This run uses the ASAP7 PDK with modified .lib files. The gates' delay, capacitance and power values were changed, so the results differ from those of the original ASAP7. The other PDK files (.lef, .gds, wire RC) are unchanged.

[config.mk]
export PLATFORM = asap7
export DESIGN_NAME = channel_rr_arbiter
export DESIGN_NICKNAME = d
export VERILOG_FILES = /design/src/rtl/channel_rr_arbiter_pkg.sv /design/src/rtl/channel_rr_arbiter_skid_buffer.sv /design/src/rtl/channel_rr_arbiter.sv
export SDC_FILE = /design/constraint.sdc
export NUM_CORES = 1
export LEC_CHECK = 0
export ABC_AREA = 0
export BC_NLDM_LIB_FILES = /design/modified/asap7sc7p5t_AO_RVT_FF_nldm_211120.lib /design/modified/asap7sc7p5t_INVBUF_RVT_FF_nldm_220122.lib /design/modified/asap7sc7p5t_OA_RVT_FF_nldm_211120.lib /design/modified/asap7sc7p5t_SIMPLE_RVT_FF_nldm_211120.lib /design/modified/asap7sc7p5t_SEQ_RVT_FF_nldm_220123.lib
export BUFFER_PORTS_ARGS = -buffer_cell BUFx4_ASAP7_75t_R
export CAP_MARGIN = 10
export CORE_MARGIN = 1
export CORE_UTILIZATION = 50
export CORNER = BC
export CTS_CLUSTER_SIZE = 8
export DETAILED_ROUTE_END_ITERATION = 7
export PLACE_DENSITY = 0.79
export REMOVE_ABC_BUFFERS = 1
export SYNTH_ARGS = -nofsm -noshare
export SYNTH_HDL_FRONTEND = slang
export SYNTH_HIERARCHICAL = 1
export SYNTH_MINIMUM_KEEP_SIZE = 0
export SYNTH_SLANG_ARGS = --single-unit
[constraint.sdc]
# times in ps, capacitances in fF
create_clock -name clk -period 630 [get_ports clk]
set_input_delay 31.5 -clock clk [delete_from_list [all_inputs] [get_ports clk]]
set_output_delay 31.5 -clock clk [all_outputs]
set_load 0.5 [all_outputs]
[src/rtl/channel_rr_arbiter_pkg.sv]
// channel_rr_arbiter_pkg: FSM state encodings and ID-width helper shared by the arbiter slice.
package channel_rr_arbiter_pkg;
  localparam logic IDLE   = 1'b0;
  localparam logic LOCKED = 1'b1;
  function automatic int clog2_min1(input int n);
    return (n > 1) ? $clog2(n) : 1;
  endfunction
endpackage

[src/rtl/channel_rr_arbiter_skid_buffer.sv]
// skid_buffer: registered valid/ready stage; type 0 is a full skid, other types a plain pipe register.
module skid_buffer #(
  parameter int SBUF_TYPE  = 0,
  parameter int DATA_WIDTH = 8
) (
  input  logic                  clk,
  input  logic                  rst_n,
  input  logic [DATA_WIDTH-1:0] bwd_data_i,
  input  logic                  bwd_valid_i,
  output logic                  bwd_ready_o,
  output logic [DATA_WIDTH-1:0] fwd_data_o,
  output logic                  fwd_valid_o,
  input  logic                  fwd_ready_i
);
  generate
    if (SBUF_TYPE == 0) begin : g_full
      logic                  r_m_valid, r_s_valid;
      logic [DATA_WIDTH-1:0] r_m_data, r_s_data;
      logic                  w_load;
      assign w_load      = ~r_m_valid | fwd_ready_i;
      assign bwd_ready_o = ~r_s_valid;
      assign fwd_valid_o = r_m_valid;
      assign fwd_data_o  = r_m_data;
      // The skid slot only fills when the output register is stalled, so ready is purely registered.
      always_ff @(posedge clk) begin
        if (!rst_n) begin
          r_m_valid <= 1'b0;
          r_s_valid <= 1'b0;
        end else if (w_load) begin
          r_m_valid <= r_s_valid | bwd_valid_i;
          r_s_valid <= 1'b0;
        end else if (bwd_valid_i & ~r_s_valid) begin
          r_s_valid <= 1'b1;
        end
      end
      always_ff @(posedge clk) begin
        if (w_load) r_m_data <= r_s_valid ? r_s_data : bwd_data_i;
        if (~w_load & ~r_s_valid) r_s_data <= bwd_data_i;
      end
    end else begin : g_pipe
      logic                  r_valid;
      logic [DATA_WIDTH-1:0] r_data;
      assign bwd_ready_o = ~r_valid | fwd_ready_i;
      assign fwd_valid_o = r_valid;
      assign fwd_data_o  = r_data;
      always_ff @(posedge clk) begin
        if (!rst_n) r_valid <= 1'b0;
        else if (bwd_ready_o) r_valid <= bwd_valid_i;
      end
      always_ff @(posedge clk) begin
        if (bwd_ready_o) r_data <= bwd_data_i;
      end
    end
  endgenerate
endmodule

[src/rtl/channel_rr_arbiter.sv]
// channel_rr_arbiter: round-robin, burst-locked arbiter sharing one valid/ready channel among NUM_REQ requesters.
module channel_rr_arbiter
  import channel_rr_arbiter_pkg::*;
#(
  parameter int  NUM_REQ    = 4,
  parameter int  DATA_WIDTH = 32,
  localparam int ID_W       = clog2_min1(NUM_REQ)
) (
  input  logic                          clk,
  input  logic                          rst_n,
  input  logic [NUM_REQ*DATA_WIDTH-1:0] req_data_i,
  input  logic [NUM_REQ-1:0]            req_last_i,
  input  logic [NUM_REQ-1:0]            req_valid_i,
  output logic [NUM_REQ-1:0]            req_ready_o,
  output logic [DATA_WIDTH-1:0]         fwd_data_o,
  output logic                          fwd_last_o,
  output logic [ID_W-1:0]               fwd_id_o,
  output logic                          fwd_valid_o,
  input  logic                          fwd_ready_i
);
  localparam int SW = DATA_WIDTH + 1 + ID_W;
  logic                  r_state;
  logic [ID_W-1:0]       r_grant, r_last_grant, w_winner;
  logic [DATA_WIDTH-1:0] w_sel_data;
  logic                  w_sel_last, w_sel_valid, w_bwd_valid, w_bwd_ready, w_push;
  logic [SW-1:0]         w_fwd;
  // Descending scan so the closest requester after the last winner is assigned last and wins.
  always_comb begin
    w_winner = r_last_grant;
    for (int k = NUM_REQ; k >= 1; k--) begin
      if (req_valid_i[(int'(r_last_grant) + k) % NUM_REQ]) w_winner = ID_W'((int'(r_last_grant) + k) % NUM_REQ);
    end
  end
  always_comb begin
    w_sel_data  = '0;
    w_sel_last  = 1'b0;
    w_sel_valid = 1'b0;
    req_ready_o = '0;
    for (int k = 0; k < NUM_REQ; k++) begin
      if (r_grant == ID_W'(k)) begin
        w_sel_data     = req_data_i[k*DATA_WIDTH +: DATA_WIDTH];
        w_sel_last     = req_last_i[k];
        w_sel_valid    = req_valid_i[k];
        req_ready_o[k] = (r_state == LOCKED) & w_bwd_ready;
      end
    end
  end
  assign w_bwd_valid = (r_state == LOCKED) & w_sel_valid;
  assign w_push      = w_bwd_valid & w_bwd_ready;
  always_ff @(posedge clk) begin
    if (!rst_n) begin
      r_state      <= IDLE;
      r_grant      <= '0;
      r_last_grant <= ID_W'(NUM_REQ - 1);
    end else if (r_state == IDLE) begin
      if (|req_valid_i) begin
        r_grant <= w_winner;
        r_state <= LOCKED;
      end
    end else if (w_push & w_sel_last) begin
      r_state      <= IDLE;
      r_last_grant <= r_grant;
    end
  end
  skid_buffer #(.SBUF_TYPE(0), .DATA_WIDTH(SW)) u_skid (
    .clk         (clk),
    .rst_n       (rst_n),
    .bwd_data_i  ({r_grant, w_sel_last, w_sel_data}),
    .bwd_valid_i (w_bwd_valid),
    .bwd_ready_o (w_bwd_ready),
    .fwd_data_o  (w_fwd),
    .fwd_valid_o (fwd_valid_o),
    .fwd_ready_i (fwd_ready_i)
  );
  assign {fwd_id_o, fwd_last_o, fwd_data_o} = w_fwd;
endmodule
[asap7_excerpts/config.mk]
# Excerpt of asap7/config.mk
# A value set with ?= is a default, which the design's own settings replace.
export DONT_USE_CELLS          = *x1p*_ASAP7* *xp*_ASAP7*
export DONT_USE_CELLS          += SDF* ICG*
export PLACE_DENSITY ?= 0.60
export MIN_ROUTING_LAYER       ?= M2
export MIN_CLK_ROUTING_LAYER   ?= M4
export MAX_ROUTING_LAYER       ?= M7
[asap7_excerpts/tech.lef]
# Excerpt of asap7/lef/asap7_tech_1x_201209.lef
LAYER M2
  TYPE ROUTING ;
  DIRECTION HORIZONTAL ;
  WIDTH 0.018 ;
  PITCH 0.045 0.036 ;
END M2
LAYER M3
  TYPE ROUTING ;
  DIRECTION VERTICAL ;
  PITCH 0.036 ;
  WIDTH 0.018 ;
END M3
LAYER M4
  TYPE ROUTING ;
  DIRECTION HORIZONTAL ;
  PITCH 0.048 ;
  WIDTH 0.024 ;
END M4
LAYER M5
  TYPE ROUTING ;
  DIRECTION VERTICAL ;
  PITCH 0.048 ;
  WIDTH 0.024 ;
END M5
LAYER M6
  TYPE ROUTING ;
  DIRECTION HORIZONTAL ;
  PITCH 0.064 ;
  WIDTH 0.032 ;
END M6
LAYER M7
  TYPE ROUTING ;
  DIRECTION VERTICAL ;
  PITCH 0.064 ;
  WIDTH 0.032 ;
  TYPE ROUTING ;
  DIRECTION VERTICAL ;
END M7
# Excerpt of asap7/lef/asap7sc7p5t_28_R_1x_220121a.lef
SITE asap7sc7p5t
  CLASS CORE ;
  SIZE 0.054 BY 0.270 ;
END asap7sc7p5t
[asap7_excerpts/setRC.tcl]
# Excerpt of asap7/setRC.tcl
# kohm/um and fF/um, for estimates until the routed wires are extracted.
set_layer_rc -layer M2 -resistance 4.62311E-02 -capacitance 1.84542E-01
set_layer_rc -layer M3 -resistance 3.63251E-02 -capacitance 1.53955E-01
set_layer_rc -layer M4 -resistance 2.03083E-02 -capacitance 1.89434E-01
set_layer_rc -layer M5 -resistance 1.93005E-02 -capacitance 1.71593E-01
set_layer_rc -layer M6 -resistance 1.18619E-02 -capacitance 1.76146E-01
set_layer_rc -layer M7 -resistance 1.25311E-02 -capacitance 1.47030E-01
set_wire_rc -signal -resistance 3.23151E-02 -capacitance 1.73323E-01
set_wire_rc -clock -resistance 5.13971E-02 -capacitance 1.44549E-01
[asap7_excerpts/modified/cells.lib]
/* modified .lib (not the original values) */
/* Excerpt of the modified library that the flow read. It holds, for a selection of cell families,
   the type with the most instances after synthesis of the first run. It also covers part of the
   worst setup path after synthesis of the first run. Delay tables are given for some arcs of that
   path, cut to the rows and columns near its slews and loads. The other tables are samples, cut to
   their first index points. All files have the units and conditions of the first. Other cells,
   attributes and tables are omitted. */
/* /design/modified/asap7sc7p5t_AO_RVT_FF_nldm_211120.lib (modified) */
library (asap7sc7p5t_AO_RVT_FF_nldm_211120) {
  delay_model : table_lookup;
  capacitive_load_unit (1,ff);
  leakage_power_unit : "1pW";
  time_unit : "1ps";
  voltage_unit : "1V";
  nom_voltage : 0.77;
  lu_table_template (delay_template_7x7_x1) {
    variable_1 : input_net_transition;
    variable_2 : total_output_net_capacitance;
  }
  power_lut_template (power_template_7x7_x1) {
    variable_1 : input_transition_time;
    variable_2 : total_output_net_capacitance;
  }
  cell (AO21x1_ASAP7_75t_R) {
    area : 0.08748;
    leakage_power () {
      value : 106.62;
    }
    pin (Y) {
      direction : output;
      function : "(A1 * A2) + (B)";
      timing () {
        related_pin : "A1";
        timing_sense : positive_unate;
        timing_type : combinational;
        cell_rise (delay_template_7x7_x1) {
          index_1 ("20, 40");
          index_2 ("0.72, 1.44");
          values ( \
            "10.389, 12.0329", \
            "11.8157, 13.4803" \
          );
        }
      }
      internal_power () {
        related_pin : "B";
        when : "(!A1 * !A2)";
        rise_power (power_template_7x7_x1) {
          index_1 ("5, 10, 20");
          index_2 ("0.72, 1.44");
          values ( \
            "0.1283, 0.134336", \
            "0.122139, 0.127106", \
            "0.118532, 0.123035" \
          );
        }
      }
    }
    pin (A1) {
      direction : input;
      capacitance : 0.77501;
      rise_capacitance : 0.77501;
      fall_capacitance : 0.764496;
    }
    pin (A2) {
      direction : input;
      capacitance : 0.792716;
      rise_capacitance : 0.792716;
      fall_capacitance : 0.792501;
    }
    pin (B) {
      direction : input;
      capacitance : 0.793079;
      rise_capacitance : 0.783523;
      fall_capacitance : 0.793079;
    }
  }
}
/* /design/modified/asap7sc7p5t_INVBUF_RVT_FF_nldm_220122.lib (modified) */
library (asap7sc7p5t_INVBUF_RVT_FF_nldm_211120) {
  lu_table_template (delay_template_7x7_x1) {
    variable_1 : input_net_transition;
    variable_2 : total_output_net_capacitance;
  }
  cell (BUFx2_ASAP7_75t_R) {
    area : 0.0729;
    leakage_power () {
      value : 103.505;
    }
    pin (Y) {
      direction : output;
      function : "A";
      timing () {
        related_pin : "A";
        timing_sense : positive_unate;
        timing_type : combinational;
        cell_rise (delay_template_7x7_x1) {
          index_1 ("10, 20, 40");
          index_2 ("5.76, 11.52");
          values ( \
            "20.7855, 28.5441", \
            "23.4934, 31.2509", \
            "27.2907, 35.1222" \
          );
        }
      }
    }
    pin (A) {
      direction : input;
      capacitance : 0.565501;
      rise_capacitance : 0.565501;
      fall_capacitance : 0.565172;
    }
  }
  cell (INVx1_ASAP7_75t_R) {
    area : 0.04374;
    leakage_power () {
      value : 41.4226;
    }
    pin (Y) {
      direction : output;
      function : "!A";
      timing () {
        related_pin : "A";
        timing_sense : negative_unate;
        timing_type : combinational;
        cell_rise (delay_template_7x7_x1) {
          index_1 ("5, 10");
          index_2 ("1.44, 2.88");
          values ( \
            "6.75026, 10.3917", \
            "8.33379, 11.9588" \
          );
        }
      }
    }
    pin (A) {
      direction : input;
      capacitance : 0.902505;
      rise_capacitance : 0.902455;
      fall_capacitance : 0.902505;
    }
  }
}
/* /design/modified/asap7sc7p5t_OA_RVT_FF_nldm_211120.lib (modified) */
library (asap7sc7p5t_OA_RVT_FF_nldm_211120) {
  lu_table_template (delay_template_7x7_x1) {
    variable_1 : input_net_transition;
    variable_2 : total_output_net_capacitance;
  }
  cell (OA211x2_ASAP7_75t_R) {
    area : 0.11664;
    leakage_power () {
      value : 82.4025;
    }
    pin (Y) {
      direction : output;
      function : "(A1 * B * C) + (A2 * B * C)";
    }
    pin (A1) {
      direction : input;
      capacitance : 0.487049;
      rise_capacitance : 0.482975;
      fall_capacitance : 0.487049;
    }
    pin (A2) {
      direction : input;
      capacitance : 0.513377;
      rise_capacitance : 0.51306;
      fall_capacitance : 0.513377;
    }
    pin (B) {
      direction : input;
      capacitance : 0.393315;
      rise_capacitance : 0.393315;
      fall_capacitance : 0.387262;
    }
    pin (C) {
      direction : input;
      capacitance : 0.402535;
      rise_capacitance : 0.402535;
      fall_capacitance : 0.395228;
    }
  }
  cell (OA21x2_ASAP7_75t_R) {
    area : 0.10206;
    pin (Y) {
      direction : output;
      function : "(A1 * B) + (A2 * B)";
      timing () {
        related_pin : "A2";
        timing_sense : positive_unate;
        timing_type : combinational;
        cell_rise (delay_template_7x7_x1) {
          index_1 ("5, 10");
          index_2 ("1.44, 2.88, 5.76");
          values ( \
            "15.5186, 18.1088, 22.5672", \
            "16.9245, 19.5142, 23.9677" \
          );
        }
      }
    }
    pin (A1) {
      direction : input;
      capacitance : 0.556521;
      rise_capacitance : 0.549108;
      fall_capacitance : 0.556521;
    }
    pin (A2) {
      direction : input;
      capacitance : 0.583641;
      rise_capacitance : 0.583641;
      fall_capacitance : 0.583579;
    }
    pin (B) {
      direction : input;
      capacitance : 0.572689;
      rise_capacitance : 0.572689;
      fall_capacitance : 0.566327;
    }
  }
}
/* /design/modified/asap7sc7p5t_SIMPLE_RVT_FF_nldm_211120.lib (modified) */
library (asap7sc7p5t_SIMPLE_RVT_FF_nldm_250407) {
  lu_table_template (delay_template_7x7) {
    variable_1 : input_net_transition;
    variable_2 : total_output_net_capacitance;
  }
  power_lut_template (power_template_7x7) {
    variable_1 : input_transition_time;
    variable_2 : total_output_net_capacitance;
  }
  cell (AND2x2_ASAP7_75t_R) {
    area : 0.08748;
    cell_leakage_power : 101.442;
    leakage_power () {
      value : 101.442;
    }
    pin (Y) {
      direction : output;
      function : "(A * B)";
      timing () {
        related_pin : "A";
        timing_sense : positive_unate;
        timing_type : combinational;
        cell_rise (delay_template_7x7) {
          index_1 ("5, 10, 20");
          index_2 ("1.44, 2.88");
          values ( \
            "16.1258, 18.887", \
            "17.2021, 19.9607", \
            "19.1231, 21.8963" \
          );
        }
      }
      internal_power () {
        related_pin : "B";
        rise_power (power_template_7x7) {
          index_1 ("5, 10, 20");
          index_2 ("1.44, 2.88");
          values ( \
            "0.635221, 0.656434", \
            "0.625616, 0.644158", \
            "0.613528, 0.624997" \
          );
        }
      }
    }
    pin (A) {
      direction : input;
      capacitance : 0.599459;
      rise_capacitance : 0.599459;
      fall_capacitance : 0.58749;
    }
    pin (B) {
      direction : input;
      capacitance : 0.611632;
      rise_capacitance : 0.610707;
      fall_capacitance : 0.611632;
    }
  }
  cell (NAND2x1_ASAP7_75t_R) {
    area : 0.08748;
    cell_leakage_power : 66.4507;
    leakage_power () {
      value : 66.4507;
    }
    pin (Y) {
      direction : output;
      function : "(!A) + (!B)";
      timing () {
        related_pin : "B";
        timing_sense : negative_unate;
        timing_type : combinational;
        cell_fall (delay_template_7x7) {
          index_1 ("5, 10, 20, 40");
          index_2 ("0.72, 1.44");
          values ( \
            "5.3336, 6.94012", \
            "6.52533, 8.44919", \
            "7.90279, 10.4566", \
            "9.46454, 12.8918" \
          );
        }
      }
    }
    pin (A) {
      direction : input;
      capacitance : 1.08977;
      rise_capacitance : 1.08977;
      fall_capacitance : 1.05576;
    }
    pin (B) {
      direction : input;
      capacitance : 1.09136;
      rise_capacitance : 1.08973;
      fall_capacitance : 1.09136;
    }
  }
  cell (NOR2x2_ASAP7_75t_R) {
    area : 0.1458;
    cell_leakage_power : 75.2336;
    leakage_power () {
      value : 75.2336;
    }
    pin (Y) {
      direction : output;
      function : "(!A * !B)";
      timing () {
        related_pin : "A";
        timing_sense : negative_unate;
        timing_type : combinational;
        cell_rise (delay_template_7x7) {
          index_1 ("5, 10, 20");
          index_2 ("1.44, 2.88, 5.76");
          values ( \
            "4.6442, 5.95537, 8.51557", \
            "5.46142, 6.81822, 9.394", \
            "6.51669, 8.13967, 10.9983" \
          );
        }
      }
    }
    pin (A) {
      direction : input;
      capacitance : 2.46672;
      rise_capacitance : 2.38537;
      fall_capacitance : 2.46672;
    }
    pin (B) {
      direction : input;
      capacitance : 2.6051;
      rise_capacitance : 2.6051;
      fall_capacitance : 2.60016;
    }
  }
  cell (OR2x2_ASAP7_75t_R) {
    area : 0.08748;
    cell_leakage_power : 164.47;
    leakage_power () {
      value : 164.47;
    }
    pin (Y) {
      direction : output;
      function : "(A) + (B)";
      timing () {
        related_pin : "A";
        timing_sense : positive_unate;
        timing_type : combinational;
        cell_rise (delay_template_7x7) {
          index_1 ("5, 10, 20");
          index_2 ("1.44, 2.88");
          values ( \
            "13.998, 16.3062", \
            "15.5275, 17.8297", \
            "18.4102, 20.7123" \
          );
        }
      }
    }
    pin (A) {
      direction : input;
      capacitance : 0.493742;
      rise_capacitance : 0.482899;
      fall_capacitance : 0.493742;
    }
    pin (B) {
      direction : input;
      capacitance : 0.491956;
      rise_capacitance : 0.491956;
      fall_capacitance : 0.491465;
    }
  }
}
/* /design/modified/asap7sc7p5t_SEQ_RVT_FF_nldm_220123.lib (modified) */
library (asap7sc7p5t_SEQ_RVT_FF_nldm_220123) {
  lu_table_template (delay_template_7x7) {
    variable_1 : input_net_transition;
    variable_2 : total_output_net_capacitance;
  }
  power_lut_template (passive_power_template_7x1) {
    variable_1 : input_transition_time;
  }
  cell (DFFHQNx1_ASAP7_75t_R) {
    area : 0.2916;
    leakage_power () {
      value : 114.53;
    }
    pin (QN) {
      direction : output;
      function : "IQN";
      timing () {
        related_pin : "CLK";
        timing_sense : non_unate;
        timing_type : rising_edge;
        cell_fall (delay_template_7x7) {
          index_1 ("5, 10, 20");
          index_2 ("2.88, 5.76");
          values ( \
            "39.9029, 48.4085", \
            "41.3712, 49.8758", \
            "43.9727, 52.4801" \
          );
        }
      }
    }
    pin (CLK) {
      direction : input;
      capacitance : 0.475029;
      rise_capacitance : 0.470879;
      fall_capacitance : 0.475029;
      internal_power () {
        when : "(!D * !QN)";
        fall_power (passive_power_template_7x1) {
          index_1 ("5, 10");
          values ( \
            "0.664244, 0.658882" \
          );
        }
      }
    }
    pin (D) {
      direction : input;
      capacitance : 0.565429;
      rise_capacitance : 0.565429;
      fall_capacitance : 0.563523;
    }
    ff (IQN,IQNN) {
      clocked_on : "CLK";
      next_state : "!D";
    }
  }
}
(results with the modified .lib)
; ---- Word-level counts from Yosys, hierarchy flattened
; Index checks and enable logic that the tools add are counted.
; W data, S select, Z words.
[classes]
magnitude_cmp = 4
n_addsub = 4
n_mux = 36
eq_ne = 3
bitwise_logic = 16
n_reduce_logical = 9
[op_table]
columns = op, n
row1 = $mux W32, 4
row2 = $mux W35, 1
row3 = $mux W1, 23
row4 = $lt A3 B4 Y1 const B, 4
row5 = $reduce_or A2 Y1, 5
row6 = $bmux W1 S2, 4
row7 = $mux W2, 4
row8 = $and A1 B1 Y1, 5
row9 = $not A1 Y1, 5
row10 = $add A2 B1 Y2 const B, 2
row11 = $add A2 B2 Y2 const B, 2
row12 = $and A1 B1 Y1 const A, 4
row13 = $eq A2 B2 Y1 const B, 2
row14 = $reduce_and A2 Y1, 2
row15 = $reduce_or A4 Y1, 1
row16 = $eq A2 B1 Y1 const B, 1
row17 = $logic_not A2 Y1, 1
row18 = $or A1 B1 Y1, 2
[word_totals]
out_inout_bits = 40
register_bits = 77
input_bits = 139

; ---- Logic depth before layout (Yosys ltp)
; Gate-level depths: netlist of the first run.
[depth]
word_depth = 10
mapped_depth = 9
mapped_depth_nobuf = 7

; ---- Modules after synthesis
; Netlist of the first run, hierarchy kept.
[by_module_without_submodules]
columns = mod, cells_each, instances, area_per_inst_um2, seq_area_each_um2
row1 = skid_buffer, 350, 1, 45.285, 20.995
row2 = channel_rr_arbiter, 272, 1, 25.034, 1.458

; ---- Worst setup path before layout of the first run
; No wires, ideal clock.
[synth_path]
kind = flip-flop to flip-flop
start = reg r_grant[0]
end = reg u_skid.g_full.r_m_data[22], in the netlist u_skid/fwd_data_o[22]
path_stages_with_launch = 10
synth_period_minus_slack_ps = 209.8
n_path_buf = 3
arrival_time_ps = 195.1
setup_ps = 14.7
path_slack_ps = 420.2
required_ps = 615.3
path_cell_list = DFFHQNx1 > BUFx6f > INVx1 > BUFx2 > BUFx2 > AO21x1 > OA21x2 > NAND2x1 > OA211x2 > AOI21x1
[synth_via]
elab_chain_len = 6
elab_cells_between_ends = 9
classes_between = eq/ne (3) / mux (5) / reduce/logical (1)
[synth_lines]
columns = item, line
row1 = "start, declared", channel_rr_arbiter.sv:23  ; logic [ID_W-1:0] r_grant, r_last_grant, w_winner;
row2 = "start signal, assigned", channel_rr_arbiter.sv:57  ; r_grant <= w_winner;
row3 = $logic_not A2 Y1, channel_rr_arbiter.sv:40  ; if (r_grant == ID_W'(k)) begin
row4 = $mux W32 (3 in series), channel_rr_arbiter.sv:40
row5 = $mux W32 (*), channel_rr_arbiter.sv:40
row6 = net w_sel_data[22], channel_rr_arbiter.sv:24  ; logic [DATA_WIDTH-1:0] w_sel_data;
row7 = $mux W35 (*), channel_rr_arbiter_skid_buffer.sv:37  ; if (w_load) r_m_data <= r_s_valid ? r_s_data : bwd_data_i;
row8 = "end signal, assigned", channel_rr_arbiter_skid_buffer.sv:37
row9 = "end, declared", channel_rr_arbiter_skid_buffer.sv:18  ; logic [DATA_WIDTH-1:0] r_m_data, r_s_data;
; The timed path passes the listed nets; every way through them passes the cells marked *.
; A chain may end at the register's enable or synchronous reset.

; ---- Worst setup path in the final report of the first run
[layout_path]
start = reg r_grant[0]
end = out req_ready_o[1]
[layout_via]
elab_chain_len = 2
[layout_lines]
columns = item, line
row1 = $eq A2 B1 Y1, channel_rr_arbiter.sv:40
row2 = $mux W1, channel_rr_arbiter.sv:40
row3 = "end, declared", channel_rr_arbiter.sv:14  ; output logic [NUM_REQ-1:0] req_ready_o,
; Every way passes these cells.

; ---- The excerpt's cells in the synthesized netlist of the first run
[synth_cell_usage]
columns = cell, n, area_um2
row1 = AO21x1, 101, 8.835
row2 = INVx1, 86, 3.762
row3 = DFFHQNx1, 77, 22.453
row4 = AND2x2, 65, 5.686
row5 = OA211x2, 42, 4.899
row6 = NAND2x1, 42, 3.674
row7 = OA21x2, 33, 3.368
row8 = OR2x2, 33, 2.887
row9 = BUFx2, 29, 2.114
row10 = NOR2x2, 1, 0.146
row11 = other types (16), 113, 12.495
row12 = all cells, 622, 70.319

; ---- Slew, load and delay along the worst setup path after synthesis of the first run
; No wires, ideal clock.
[synth_path_start]
kind = flip-flop to flip-flop
launch_clk_at_ps = 0.0
[synth_arcs]
columns = cell, pins, edges, input_transition_ps, load_cap_fF, cell_delay_ps, t_out_ps
row1 = DFFHQNx1, CLK -> QN, rise -> fall, 0.0, 4.47, 43.1, 43.1
row2 = BUFx6f, A -> Y, fall -> fall, 30.9, 6.17, 20.7, 63.9
row3 = INVx1, A -> Y, fall -> rise, 9.5, 2.83, 11.7, 75.5
row4 = BUFx2, A -> Y, rise -> rise, 18.0, 7.54, 25.3, 100.9
row5 = BUFx2, A -> Y, rise -> rise, 25.3, 7.75, 27.2, 128.1
row6 = AO21x1, A1 -> Y, rise -> rise, 26.1, 0.58, 10.5, 138.6
row7 = OA21x2, A2 -> Y, rise -> rise, 5.3, 1.74, 16.1, 154.7
row8 = NAND2x1, B -> Y, rise -> fall, 10.0, 0.40, 5.7, 160.4
row9 = OA211x2, C -> Y, fall -> fall, 6.5, 1.55, 28.4, 188.7
row10 = AOI21x1, B -> Y, fall -> rise, 11.8, 0.57, 6.4, 195.1
[synth_path_end]
arrival_time_ps = 195.1
required_ps = 615.3
path_slack_ps = 420.2

(results with the modified .lib)
==> qor.log, run 1 <==
qor: clock_network.cts_hold_buf 0
qor: synth.yosys.area.top_type_share 31.9%
qor: synth.syn_area_per_cell 0.113 um^2
qor: placed_design.gp_routability_congestion 0.557
qor: finish.layout_common_cells BUFx4, AO21x1, INVx1, DFFHQNx1, AND2x2
qor: synth.synth.lib_cells_used.distinct 26
qor: floorplanning.placementRows 43
qor: timing.fmax 2.53 GHz
qor: worst_setup_path.cp_num_buf_inv 2
qor: timing.fin_crit_sh 62.6%
qor: pwr.p_per_area 8400 nW/um^2
qor: worst_setup_path.r2r_slack 248 ps
qor: pwr.vdd_ir_drop_max 2.94 mV
qor: floorplanning.design.core.area 137 um^2
qor: finish.layout.cells.non_filler 857
qor: clock_network.cts_resized 0
qor: synth.netlist.top_cell.by_area DFFHQNx1
qor: worst_setup_path.worst_setup_path_start_kind register
qor: global_route.wire_length_of_the_first_global_routing_pass 2510 um
qor: floorplanning.i_o_pins 179
qor: detailed_routing.wl_per_cell 1.80 um
qor: run.maxCapViolCount 0
qor: finish.postLayoutCoreUtil 64.7%
qor: detailed_routing.remaining_drc_errors 0
qor: detailed_routing.vias_per_cell 6.71
qor: finish.layout.cells.most_common BUFx4
qor: worst_setup_path.worstPathArrival 363 ps
qor: timing.report.final.slew_viol_count 0
qor: clock_network.clock-root-buffer BUFx4
qor: clock_network.htree_num_levels 3
qor: floorplanning.die_h 13.9 um
qor: timing.worst_clock_skew 2.44 ps
qor: synth.seq_area_frac_synth 31.9%
qor: worst_setup_path.worst_path_max_delay_cell INVx2
qor: timing.grt_setup_unrepaired false
qor: placed_design.dp_hpwl 1080 um
qor: worst_setup_path.worst_path_largest_cell_delay 128 ps
qor: detailed_routing.dr.pass1.iters 3
qor: finish.final_nets 905
qor: finish.drive_above_1_share 49.3%
qor: clock_network.clock_tree_from_tritoncts done
qor: detailed_routing.first_iter_violations 123
qor: finish.antennaDiodeCount 0
qor: clock_network.cts_num_sinks 77
qor: worst_setup_path.critical_path_fanouts_max 76
qor: clock_network.worst_skew_pair.late_latency 46 ps
qor: timing.min_tclk_post_route 395 ps
qor: floorplanning.die_width 13.9 um
qor: clock_network.ctsLongestPathBuffers 2
qor: detailed_routing.detailed_route_wire_length 1540 um
qor: clock_network.clk_pin_slew_worst_paths 17 ps
qor: timing.hold_viol 0
qor: global_route.via_count_of_the_first_global_routing_pass 5,617
qor: synth.ys_warn_count 33
qor: synth.mapped_cell_area 70.3 um^2
qor: timing.max_slew.worst_pin.slew 235 ps
qor: worst_setup_path.critical_path.endpoint_type output pin
qor: pwr.cellLeakagePower 62.0 nW
qor: global_route.groute.usage.overall 9.82%
qor: detailed_routing.drtAntennaViolNets 0
qor: detailed_routing.dr_total_vias 5,753
qor: timing.finalSetupTns 0 ps
qor: timing.setup_viol 0
qor: worst_setup_path.timing.critical_path.max_delay_family buffers and inverters
qor: synth.synthesis.instances 622
qor: global_route.largest_net_degree_at_the_start_of_global_routing 77
qor: floorplanning.initial_utilization 51.2%
qor: worst_setup_path.crit_required 599 ps
qor: clock_network.cts-buffers-inserted 9
qor: finish.layout-area-overhead-vs-synth 26.4%
qor: placed_design.place.port_buffers 178
qor: synth.synth.area.top_cells DFFHQNx1, AO21x1, AND2x2
qor: timing.fin_hold_ws 4.55 ps
qor: outcome.result_of_the_run completed
qor: worst_setup_path.setup.worst_path.class register to output pin
qor: synth.yosys_register_bits 77
qor: timing.max_slew_margin 26.7%
qor: finish.fillers 787
qor: worst_setup_path.crit_path_cell_trace INVx2 -> AND3x1 -> BUFx4
qor: floorplanning.die_area 192 um^2
qor: placed_design.placed_cells 841
qor: clock_network.post_cts.repair.setup_buffers 0
qor: global_route.grt_overflow_total 0
qor: hold_path.hp-class input pin to register
==> layout make-up <==
type / count / area, um^2 / share of cell area, %
clock buffers: 13 / 1.97 / 2.21
inverters: 86 / 3.78 / 4.25
repair buffers: 181 / 18.7 / 21.0
clock inverters: 3 / 0.175 / 0.197
flip-flops and latches: 77 / 22.5 / 25.3
multi-input cells: 411 / 39.3 / 44.2
well taps: 86 / 2.51 / 2.82
==> power by group <==
part           internal, mW  total [mW]  switching [mW]
Combinational         0.182       0.294           0.111
Sequential            0.265       0.321          0.0552
Clock                0.0685       0.132          0.0635
Total                 0.516       0.747           0.230
==> cells in the mapped netlist, drive strengths merged <==
cell	count
AND2	65
AND3	39
AO21	105
AO22	3
AO32	1
AOI21	35
AOI221	1
BUF	48
DFFHQN	77
INV	86
NAND2	43
NOR2	2
OA21	33
OA211	42
OAI21	2
OR2	34
OR3	4
OR4	2
==> logic make-up after synthesis <==
family	Yosys count	synth area share, %
and+or+nand+nor	189	23.8
DFF	77	31.9
buffers and inverters	134	12.2
AOI/OAI and AO/OA	222	32.1
==> per-layer routing <==
metal  wire [um]  up-vias  global-route usage, %  part of all wire [%]
M1             -     2341                      -                     -
M5            98        0                   4.67                   6.3
M3           692      331                   18.7                    45
M4           158       98                   3.73                    10
M2           594     2983                   21.3                    38
M6             0        0                      0                     0
M7             0        -                      0                     0
==> state kept, by name (all words and copies together), names as in the netlist <==
register and flops:
r_grant 2, r_last_grant 2, r_state 1, u_skid/fwd_data_o 35
u_skid/fwd_valid_o 1, u_skid/g_full.r_s_data 35, u_skid/g_full.r_s_valid 1
==> worst paths after layout <==
kind / from / end / depth (start not counted)
setup / recovery: r_grant[0] / req_ready_o[1] / 3
hold / removal: rst_n / u_skid/fwd_valid_o / 2
setup reg to reg: r_grant[0] / u_skid/fwd_data_o[9] / 7
hold reg to reg: u_skid/fwd_data_o[27] / u_skid/fwd_data_o[27] / 1
==> through the flow <==
step	total power [mW]	instance area (um^2)	worst slack (ps)
2_1_floorplan	0.540	65.5	162
3_3_place_gp	0.615	86.4	270
3_5_place_dp	0.621	86.7	260
4_1_cts	0.750	88.9	237
5_1_grt	0.772	88.9	224
6_report	0.747	88.9	235
Power figures use the tool's default switching activity.
==> run 2: changes to the inputs <==
- CORE_UTILIZATION: 50 -> 48
- clock period: 630 -> 330 ps (I/O delays scaled with it)
(results with the modified .lib)
==> run 2 against run 1 <==
  * Clock skew is 0.095 ps higher
  * Highest routed layer unchanged
  * Sequential share of layout area is 0.079 points lower
  * Largest power group unchanged
  * First-iteration DRC count is 26% higher
  * Combinational power is 96% higher
  * Core utilization is 2.4 points lower
  * Wire length stayed put
  * Via count is 1.2% lower
  * Global-route usage is 0.072 points lower
==> qor.log, run 2 (synthesized netlist as in run 1, its figures left out) <==
qor: global_route.wire_length_of_the_first_global_routing_pass 2540 um [+1.1%]
qor: clock_network.clk_pin_slew_worst_paths 16 ps [about the same]
qor: timing.grt_setup_unrepaired false
qor: finish.postLayoutCoreUtil 62.3% [-2.4 points]
qor: timing.fin_hold_ws 2.76 ps [-1.79 ps]
qor: detailed_routing.dr.pass1.iters 3 [unchanged]
qor: worst_setup_path.r2r_slack 92 ps [-156 ps]
qor: clock_network.cts-buffers-inserted 9 [unchanged]
qor: worst_setup_path.r2r.worst_path.cells 8 [+1]
qor: worst_setup_path.cp_num_buf_inv 1 [-1]
qor: floorplanning.design.core.area 143 um^2 [+4.2%]
qor: worst_setup_path.critical_path_fanouts_max 75 [-1.3%]
qor: worst_setup_path.critical_path.endpoint_type register
qor: finish.layout.cells.non_filler 865 [+0.93%]
qor: detailed_routing.vias_per_cell 6.57 [-2.1%]
qor: floorplanning.die_width 14.1 um [+1.8%]
qor: hold_path.destination_of_the_worst_hold_path u_skid/fwd_valid_o
qor: worst_setup_path.worst_setup_path_start_kind register
qor: worst_setup_path.reg2reg_to u_skid/fwd_data_o[13]
qor: placed_design.placed_cells 849 [+0.95%]
qor: outcome.result_of_the_run completed
qor: global_route.groute.usage.overall 9.75% [-0.072 points]
qor: floorplanning.i_o_pins 179 [unchanged]
qor: run.maxCapViolCount 0 [unchanged]
qor: floorplanning.placementRows 44 [+2.3%]
qor: placed_design.dp_hpwl 1120 um [+3.3%]
qor: finish.drive_above_1_share 49.7% [+0.39 points]
qor: hold_path.hp-class input pin to register
qor: finish.area_taken_by_multi_input_logic_gates 39.3 um^2 [unchanged]
qor: detailed_routing.wl_per_cell 1.78 um [-0.92%]
qor: floorplanning.die_h 14.1 um [+1.8%]
qor: timing.max_slew.worst_pin.slew 132 ps [-102 ps]
qor: clock_network.htree_num_levels 3 [unchanged]
qor: timing.min_tclk_post_route 238 ps
qor: timing.report.final.slew_viol_count 0 [unchanged]
qor: finish.layout-area-overhead-vs-synth 26.8%
qor: detailed_routing.drtAntennaViolNets 0 [unchanged]
qor: detailed_routing.dr_total_vias 5,682 [-1.2%]
qor: global_route.grt_overflow_total 0 [unchanged]
qor: clock_network.clock_tree_from_tritoncts done
qor: finish.register_area 22.5 um^2 [unchanged]
qor: pwr.vdd_ir_drop_max 3.51 mV [+19%]
qor: finish.layout.cells.most_common BUFx4
qor: floorplanning.initial_utilization 49.2% [-2.1 points]
qor: timing.hold_viol 0 [unchanged]
qor: global_route.largest_net_degree_at_the_start_of_global_routing 76 [-1.3%]
qor: clock_network.ctsLongestPathBuffers 2 [unchanged]
qor: worst_setup_path.crit_required 366 ps [-233 ps]
qor: timing.fmax 4.20 GHz
qor: worst_setup_path.reg2reg_from r_grant[0]
qor: pwr.cellLeakagePower 62.3 nW [+0.52%]
qor: pwr.total_power 1.39 mW [+86%]
qor: detailed_routing.first_iter_violations 155 [+26%]
qor: detailed_routing.remaining_drc_errors 0 [unchanged]
qor: global_route.via_count_of_the_first_global_routing_pass 5,768 [+2.7%]
qor: placed_design.place.port_buffers 178 [unchanged]
qor: worst_setup_path.crit_path_cell_trace BUFx3 -> AND2x2 -> AO21x1 -> OR2x2 -> OA21x2 -> NAND2x1 -> OA211x2 -> AOI21x1
qor: clock_network.cts_num_sinks 77 [unchanged]
qor: worst_setup_path.worst_path_max_delay_cell BUFx3
qor: detailed_routing.detailed_route_wire_length 1540 um [unchanged]
qor: worst_setup_path.timing.critical_path.max_delay_family compound AO/OA/AOI/OAI gates
qor: floorplanning.die_area 199 um^2 [+3.6%]
qor: worst_setup_path.worstPathArrival 274 ps [-89 ps]
qor: timing.fin_crit_sh 72.1%
qor: worst_setup_path.worst_path_largest_cell_delay 61 ps [-67 ps]
qor: placed_design.gp_routability_congestion 0.537 [-3.6%]
qor: timing.setup_viol 0 [unchanged]
qor: finish.layout_common_cells BUFx4, AO21x1, INVx1, DFFHQNx1, AND2x2
qor: finish.antennaDiodeCount 0 [unchanged]
qor: finish.final_nets 912 [+0.77%]
qor: clock_network.clock-root-buffer BUFx4
qor: finish.fillers 783 [-0.51%]
qor: hold_path.whs_path_depth 3 [+1]
qor: timing.max_slew_margin 58.7% [+32 points]
qor: hold_path.min_from rst_n
qor: clock_network.worst_skew_pair.late_latency 46 ps [about the same]
qor: pwr.p_per_area 15,600 nW/um^2 [+86%]
qor: clock_network.cts_resized 0 [unchanged]
qor: timing.worst_clock_skew 2.53 ps [+0.0948 ps]
qor: worst_setup_path.setup.worst_path.class register to register
## run 2: worst max path at each step
stage,from,end,depth (start not counted)
after global placement,r_grant[0],u_skid/fwd_data_o[25],8
after global routing,u_skid/g_full.r_s_valid,req_ready_o[3],4
after CTS,u_skid/g_full.r_s_valid,req_ready_o[3],4
after detailed placement,r_grant[0],u_skid/fwd_data_o[25],8
final,r_grant[0],u_skid/fwd_data_o[13],8
after floorplan,r_grant[0],u_skid/fwd_data_o[0],7
## run 2: metal layers
| metal | wire length, um | global-route usage, % | up-vias |
|---|---|---|---|
| M7 | 0 | 0 | - |
| M6 | 0 | 0 | 0 |
| M5 | 87 | 3.80 | 0 |
| M4 | 153 | 3.52 | 100 |
| M3 | 727 | 19.7 | 318 |
| M2 | 576 | 20.4 | 2910 |
| M1 | - | - | 2354 |
## run 2: worst reg2reg max path: cells and delay by family, from the launching register on
kind | cells | stage delay (ps)
compound gates | 4 | 65
buf+inv | 1 | 61
simple gates | 3 | 58
flops | 1 | 44
## run 2: power by group
group / total, mW / switching, mW / internal [mW]
registers: 0.595 / 0.0873 / 0.507
clock network: 0.220 / 0.108 / 0.112
logic: 0.577 / 0.232 / 0.345
total: 1.39 / 0.427 / 0.965
## run 2: layout make-up
cell class	count	share of cell area [%]
Inverter	86	4.24
Tap cell	88	2.88
Multi-Input combinational cell	411	44.1
Timing Repair Buffer	188	21.5
Sequential cell	77	25.2
Clock buffer	15	2.04
## run 2: through the flow
stage,setup slack (ps),TNS (ps),cell area [um^2]
6_report,91.9,0,89.2
5_1_grt,84.9,0,89.2
4_1_cts,96.1,0,89.2
3_5_place_dp,96.2,0,87.3
3_3_place_gp,99.9,0,87.3
2_1_floorplan,-138,-8953,65.5
## run 2: repair_timing
action	4_1_cts	5_1_grt
endpoints found under the hold margin	4	0
hold buffers	1	0
setup buffers	0	0
==> run 3: changes to the inputs <==
- clock period: 330 -> 200 ps (I/O delays scaled with it)
(results with the modified .lib)
==> run 3 against run 2 <==
  * Non-clock buffer count grew 9
  * Clock power grew 51%
  * Total power grew 64%
  * Core utilization grew 0.72 points
  * Worst hold slack gained 4.1 ps
  * First-iteration DRC count shrank 37%
  * Global-route usage shrank 0.080 points
  * Sequential power grew 65%
  * Register-to-register slack lost 86 ps
  * Clock skew grew 0.084 ps
  * Critical path type unchanged
  * Critical endpoint is now u_skid/fwd_data_o[10]
==> qor.log, run 3 (synthesized netlist as in run 1, its figures left out) <==
qor: floorplanning.design.core.area 143 um^2 [unchanged]
qor: finish.final_nets 921 [+0.99%]
qor: timing.grt_setup_unrepaired false
qor: detailed_routing.wl_per_cell 1.79 um [about the same]
qor: placed_design.dp_hpwl 1180 um [+5.6%]
qor: worst_setup_path.reg2reg_from r_grant[0]
qor: floorplanning.die_area 199 um^2 [unchanged]
qor: detailed_routing.vias_per_cell 6.59 [+0.35%]
qor: clock_network.htree_num_levels 3 [unchanged]
qor: pwr.p_per_area 25,200 nW/um^2 [+62%]
qor: pwr.power_frac_seq 43.1% [+0.4 points]
qor: worst_setup_path.worst_setup_path_start_kind register
qor: hold_path.min_from rst_n
qor: clock_network.ctsLongestPathBuffers 2 [unchanged]
qor: hold_path.destination_of_the_worst_hold_path r_state
qor: worst_setup_path.critical_path_fanouts_max 17 [-77%]
qor: finish.antennaDiodeCount 0 [unchanged]
qor: timing.report.final.slew_viol_count 0 [unchanged]
qor: worst_setup_path.critical_path.endpoint_type register
qor: worst_setup_path.worst_path_max_delay_cell DFFHQNx2
qor: worst_setup_path.setup.worst_path.class register to register
qor: clock_network.clk_pin_slew_worst_paths 17 ps [about the same]
qor: timing.finalSetupTns 0 ps [unchanged]
qor: placed_design.place.port_buffers 178 [unchanged]
qor: clock_network.clock-root-buffer BUFx4
qor: global_route.grt_overflow_total 0 [unchanged]
qor: hold_path.whs_path_depth 3 [unchanged]
qor: pwr.vdd_ir_drop_max 6.53 mV [+86%]
qor: placed_design.gp_routability_congestion 0.554 [+3.3%]
qor: pwr.cellLeakagePower 63.9 nW [+2.6%]
qor: clock_network.worst_skew_pair.late_latency 46 ps [about the same]
qor: timing.fin_crit_sh 96.8% [+25 points]
qor: floorplanning.die_width 14.1 um [unchanged]
qor: clock_network.cts_resized 0 [unchanged]
qor: floorplanning.initial_utilization 49.2% [unchanged]
qor: finish.layout.cells.most_common BUFx4
qor: worst_setup_path.worstPathArrival 231 ps [-43 ps]
qor: detailed_routing.remaining_drc_errors 0 [unchanged]
qor: global_route.wire_length_of_the_first_global_routing_pass 2530 um [-0.47%]
qor: detailed_routing.drtAntennaViolNets 0 [unchanged]
qor: clock_network.cts_num_sinks 77 [unchanged]
qor: run.maxCapViolCount 0 [unchanged]
qor: global_route.groute.usage.overall 9.67% [-0.080 points]
qor: pwr.cell_internal_pwr 1.56 mW [+62%]
qor: global_route.largest_net_degree_at_the_start_of_global_routing 55 [-28%]
qor: finish.finalInstanceArea 90.2 um^2 [+1.2%]
qor: worst_setup_path.worst_path_largest_cell_delay 52 ps [-9 ps]
qor: detailed_routing.detailed_route_wire_length 1560 um [+1.2%]
qor: finish.layout-area-overhead-vs-synth 28.3%
qor: outcome.result_of_the_run completed
qor: timing.hold_viol 0 [unchanged]
qor: timing.max_slew.worst_pin.slew 81.4 ps [-50.9 ps]
qor: worst_setup_path.crit_required 238 ps [-128 ps]
qor: worst_setup_path.r2r.worst_path.cells 8 [unchanged]
qor: hold_path.hp-class input pin to register
qor: clock_network.cts-buffers-inserted 9 [unchanged]
qor: floorplanning.i_o_pins 179 [unchanged]
qor: worst_setup_path.reg2reg_to u_skid/fwd_data_o[10]
qor: detailed_routing.dr.pass1.iters 4 [+1]
qor: floorplanning.die_h 14.1 um [unchanged]
qor: detailed_routing.first_iter_violations 97 [-37%]
qor: pwr.share_comb_of_total_power 42.3% [+0.9 points]
qor: worst_setup_path.r2r_slack 6 ps [-86 ps]
qor: finish.drive_above_1_share 50.3% [+0.64 points]
qor: worst_setup_path.timing.critical_path.max_delay_family compound AO/OA/AOI/OAI gates
qor: clock_network.cts_hold_buf 2 [+1]
qor: clock_network.post_cts.repair.setup_buffers 0 [unchanged]
qor: worst_setup_path.cp_num_buf_inv 1 [unchanged]
qor: detailed_routing.dr_total_vias 5,768 [+1.5%]
qor: worst_setup_path.crit_path_cell_trace BUFx3 -> AND2x2 -> AO21x1 -> OR2x2 -> OA21x2 -> NAND2x1 -> OA211x2 -> AOI21x1
qor: pwr.clock_share_of_power 14.6% [-1.2 points]
qor: timing.max_slew_margin 74.6% [+16 points]
qor: global_route.via_count_of_the_first_global_routing_pass 5,805 [+0.64%]
qor: finish.layout_common_cells BUFx4, AO21x1, INVx1, DFFHQNx1, AND2x2
qor: clock_network.clock_tree_from_tritoncts done
qor: timing.setup_viol 0 [unchanged]
qor: pwr.switching_power 0.713 mW [+67%]
qor: timing.fmax 5.17 GHz [+23%]
qor: placed_design.dpl_cell_area 88.4 um^2 [+1.3%]
qor: floorplanning.placementRows 44 [unchanged]
qor: pwr.p_sw_share 31.3% [+0.65 points]
qor: timing.worst_clock_skew 2.62 ps [+0.0837 ps]
qor: timing.min_tclk_post_route 194 ps [-44.5 ps]
-- run 3: cell count changes in the layout (fill, tap and decap cells not counted), sizes merged --
cell	previous run	this run
BUF	203	212
INV	86	87
-- run 3: power groups by stage --
stage	Sequential, mW	Combinational, mW	Clock [mW]
after global placement	0.998	0.949	0
after global routing	0.994	1.01	0.352
after floorplan	1.01	0.690	0
final	0.983	0.962	0.332
after CTS	0.984	0.967	0.335
after detailed placement	1.00	0.962	0
-- run 3: how the worst max path moves through the flow --
stage                          start                     to  slack (ps)  depth (start not counted)
final                     r_grant[0]  u_skid/fwd_data_o[10]           6                          8
after global routing      r_grant[1]         req_ready_o[2]         0.1                          4
after CTS                 r_grant[1]         req_ready_o[2]           7                          4
after detailed placement  r_grant[0]  u_skid/fwd_data_o[29]           8                          8
after global placement    r_grant[0]  u_skid/fwd_data_o[19]           7                          8
after floorplan           r_grant[0]   u_skid/fwd_data_o[0]        -268                          7
-- run 3: routing by layer --
| metal | vias to the layer above | wire, um | global-route usage [%] |
|---|---|---|---|
| M4 | 111 | 150 | 3.56 |
| M5 | 0 | 95 | 3.99 |
| M6 | 0 | 0 | 0 |
| M1 | 2373 | - | - |
| M2 | 2977 | 567 | 20.0 |
| M3 | 307 | 749 | 19.6 |
| M7 | - | 0 | 0 |
-- run 3: layout make-up --
class                           instances  area [um^2]
Timing Repair Buffer                  197         20.4
Sequential cell                        77         22.5
Tap cell                               88         2.57
Fill cell                             799         52.9
Multi-Input combinational cell        411         39.3
Clock inverter                          1       0.0583
Inverter                               86         3.78
Clock buffer                           15         1.56
-- run 3: worst min-delay path: stages --
cell and delay, ps:
BUFx2 10, BUFx4 18, OA211x2 26
-- run 3: metrics by stage --
step / hold WS (ps) / cells / utilization [%] / total power [mW] / worst slack, ps
6_report: 6.83 / 875 / 63.0 / 2.28 / 6.39
5_1_grt: 3.97 / 875 / 63.0 / 2.35 / 0.113
4_1_cts: 5.27 / 875 / 63.0 / 2.29 / 6.92
3_5_place_dp: 32.2 / 857 / 61.8 / 1.97 / 7.63
3_3_place_gp: 32.0 / 857 / 61.8 / 1.95 / 7.42
2_1_floorplan: 10.5 / 574 / - / 1.70 / -268
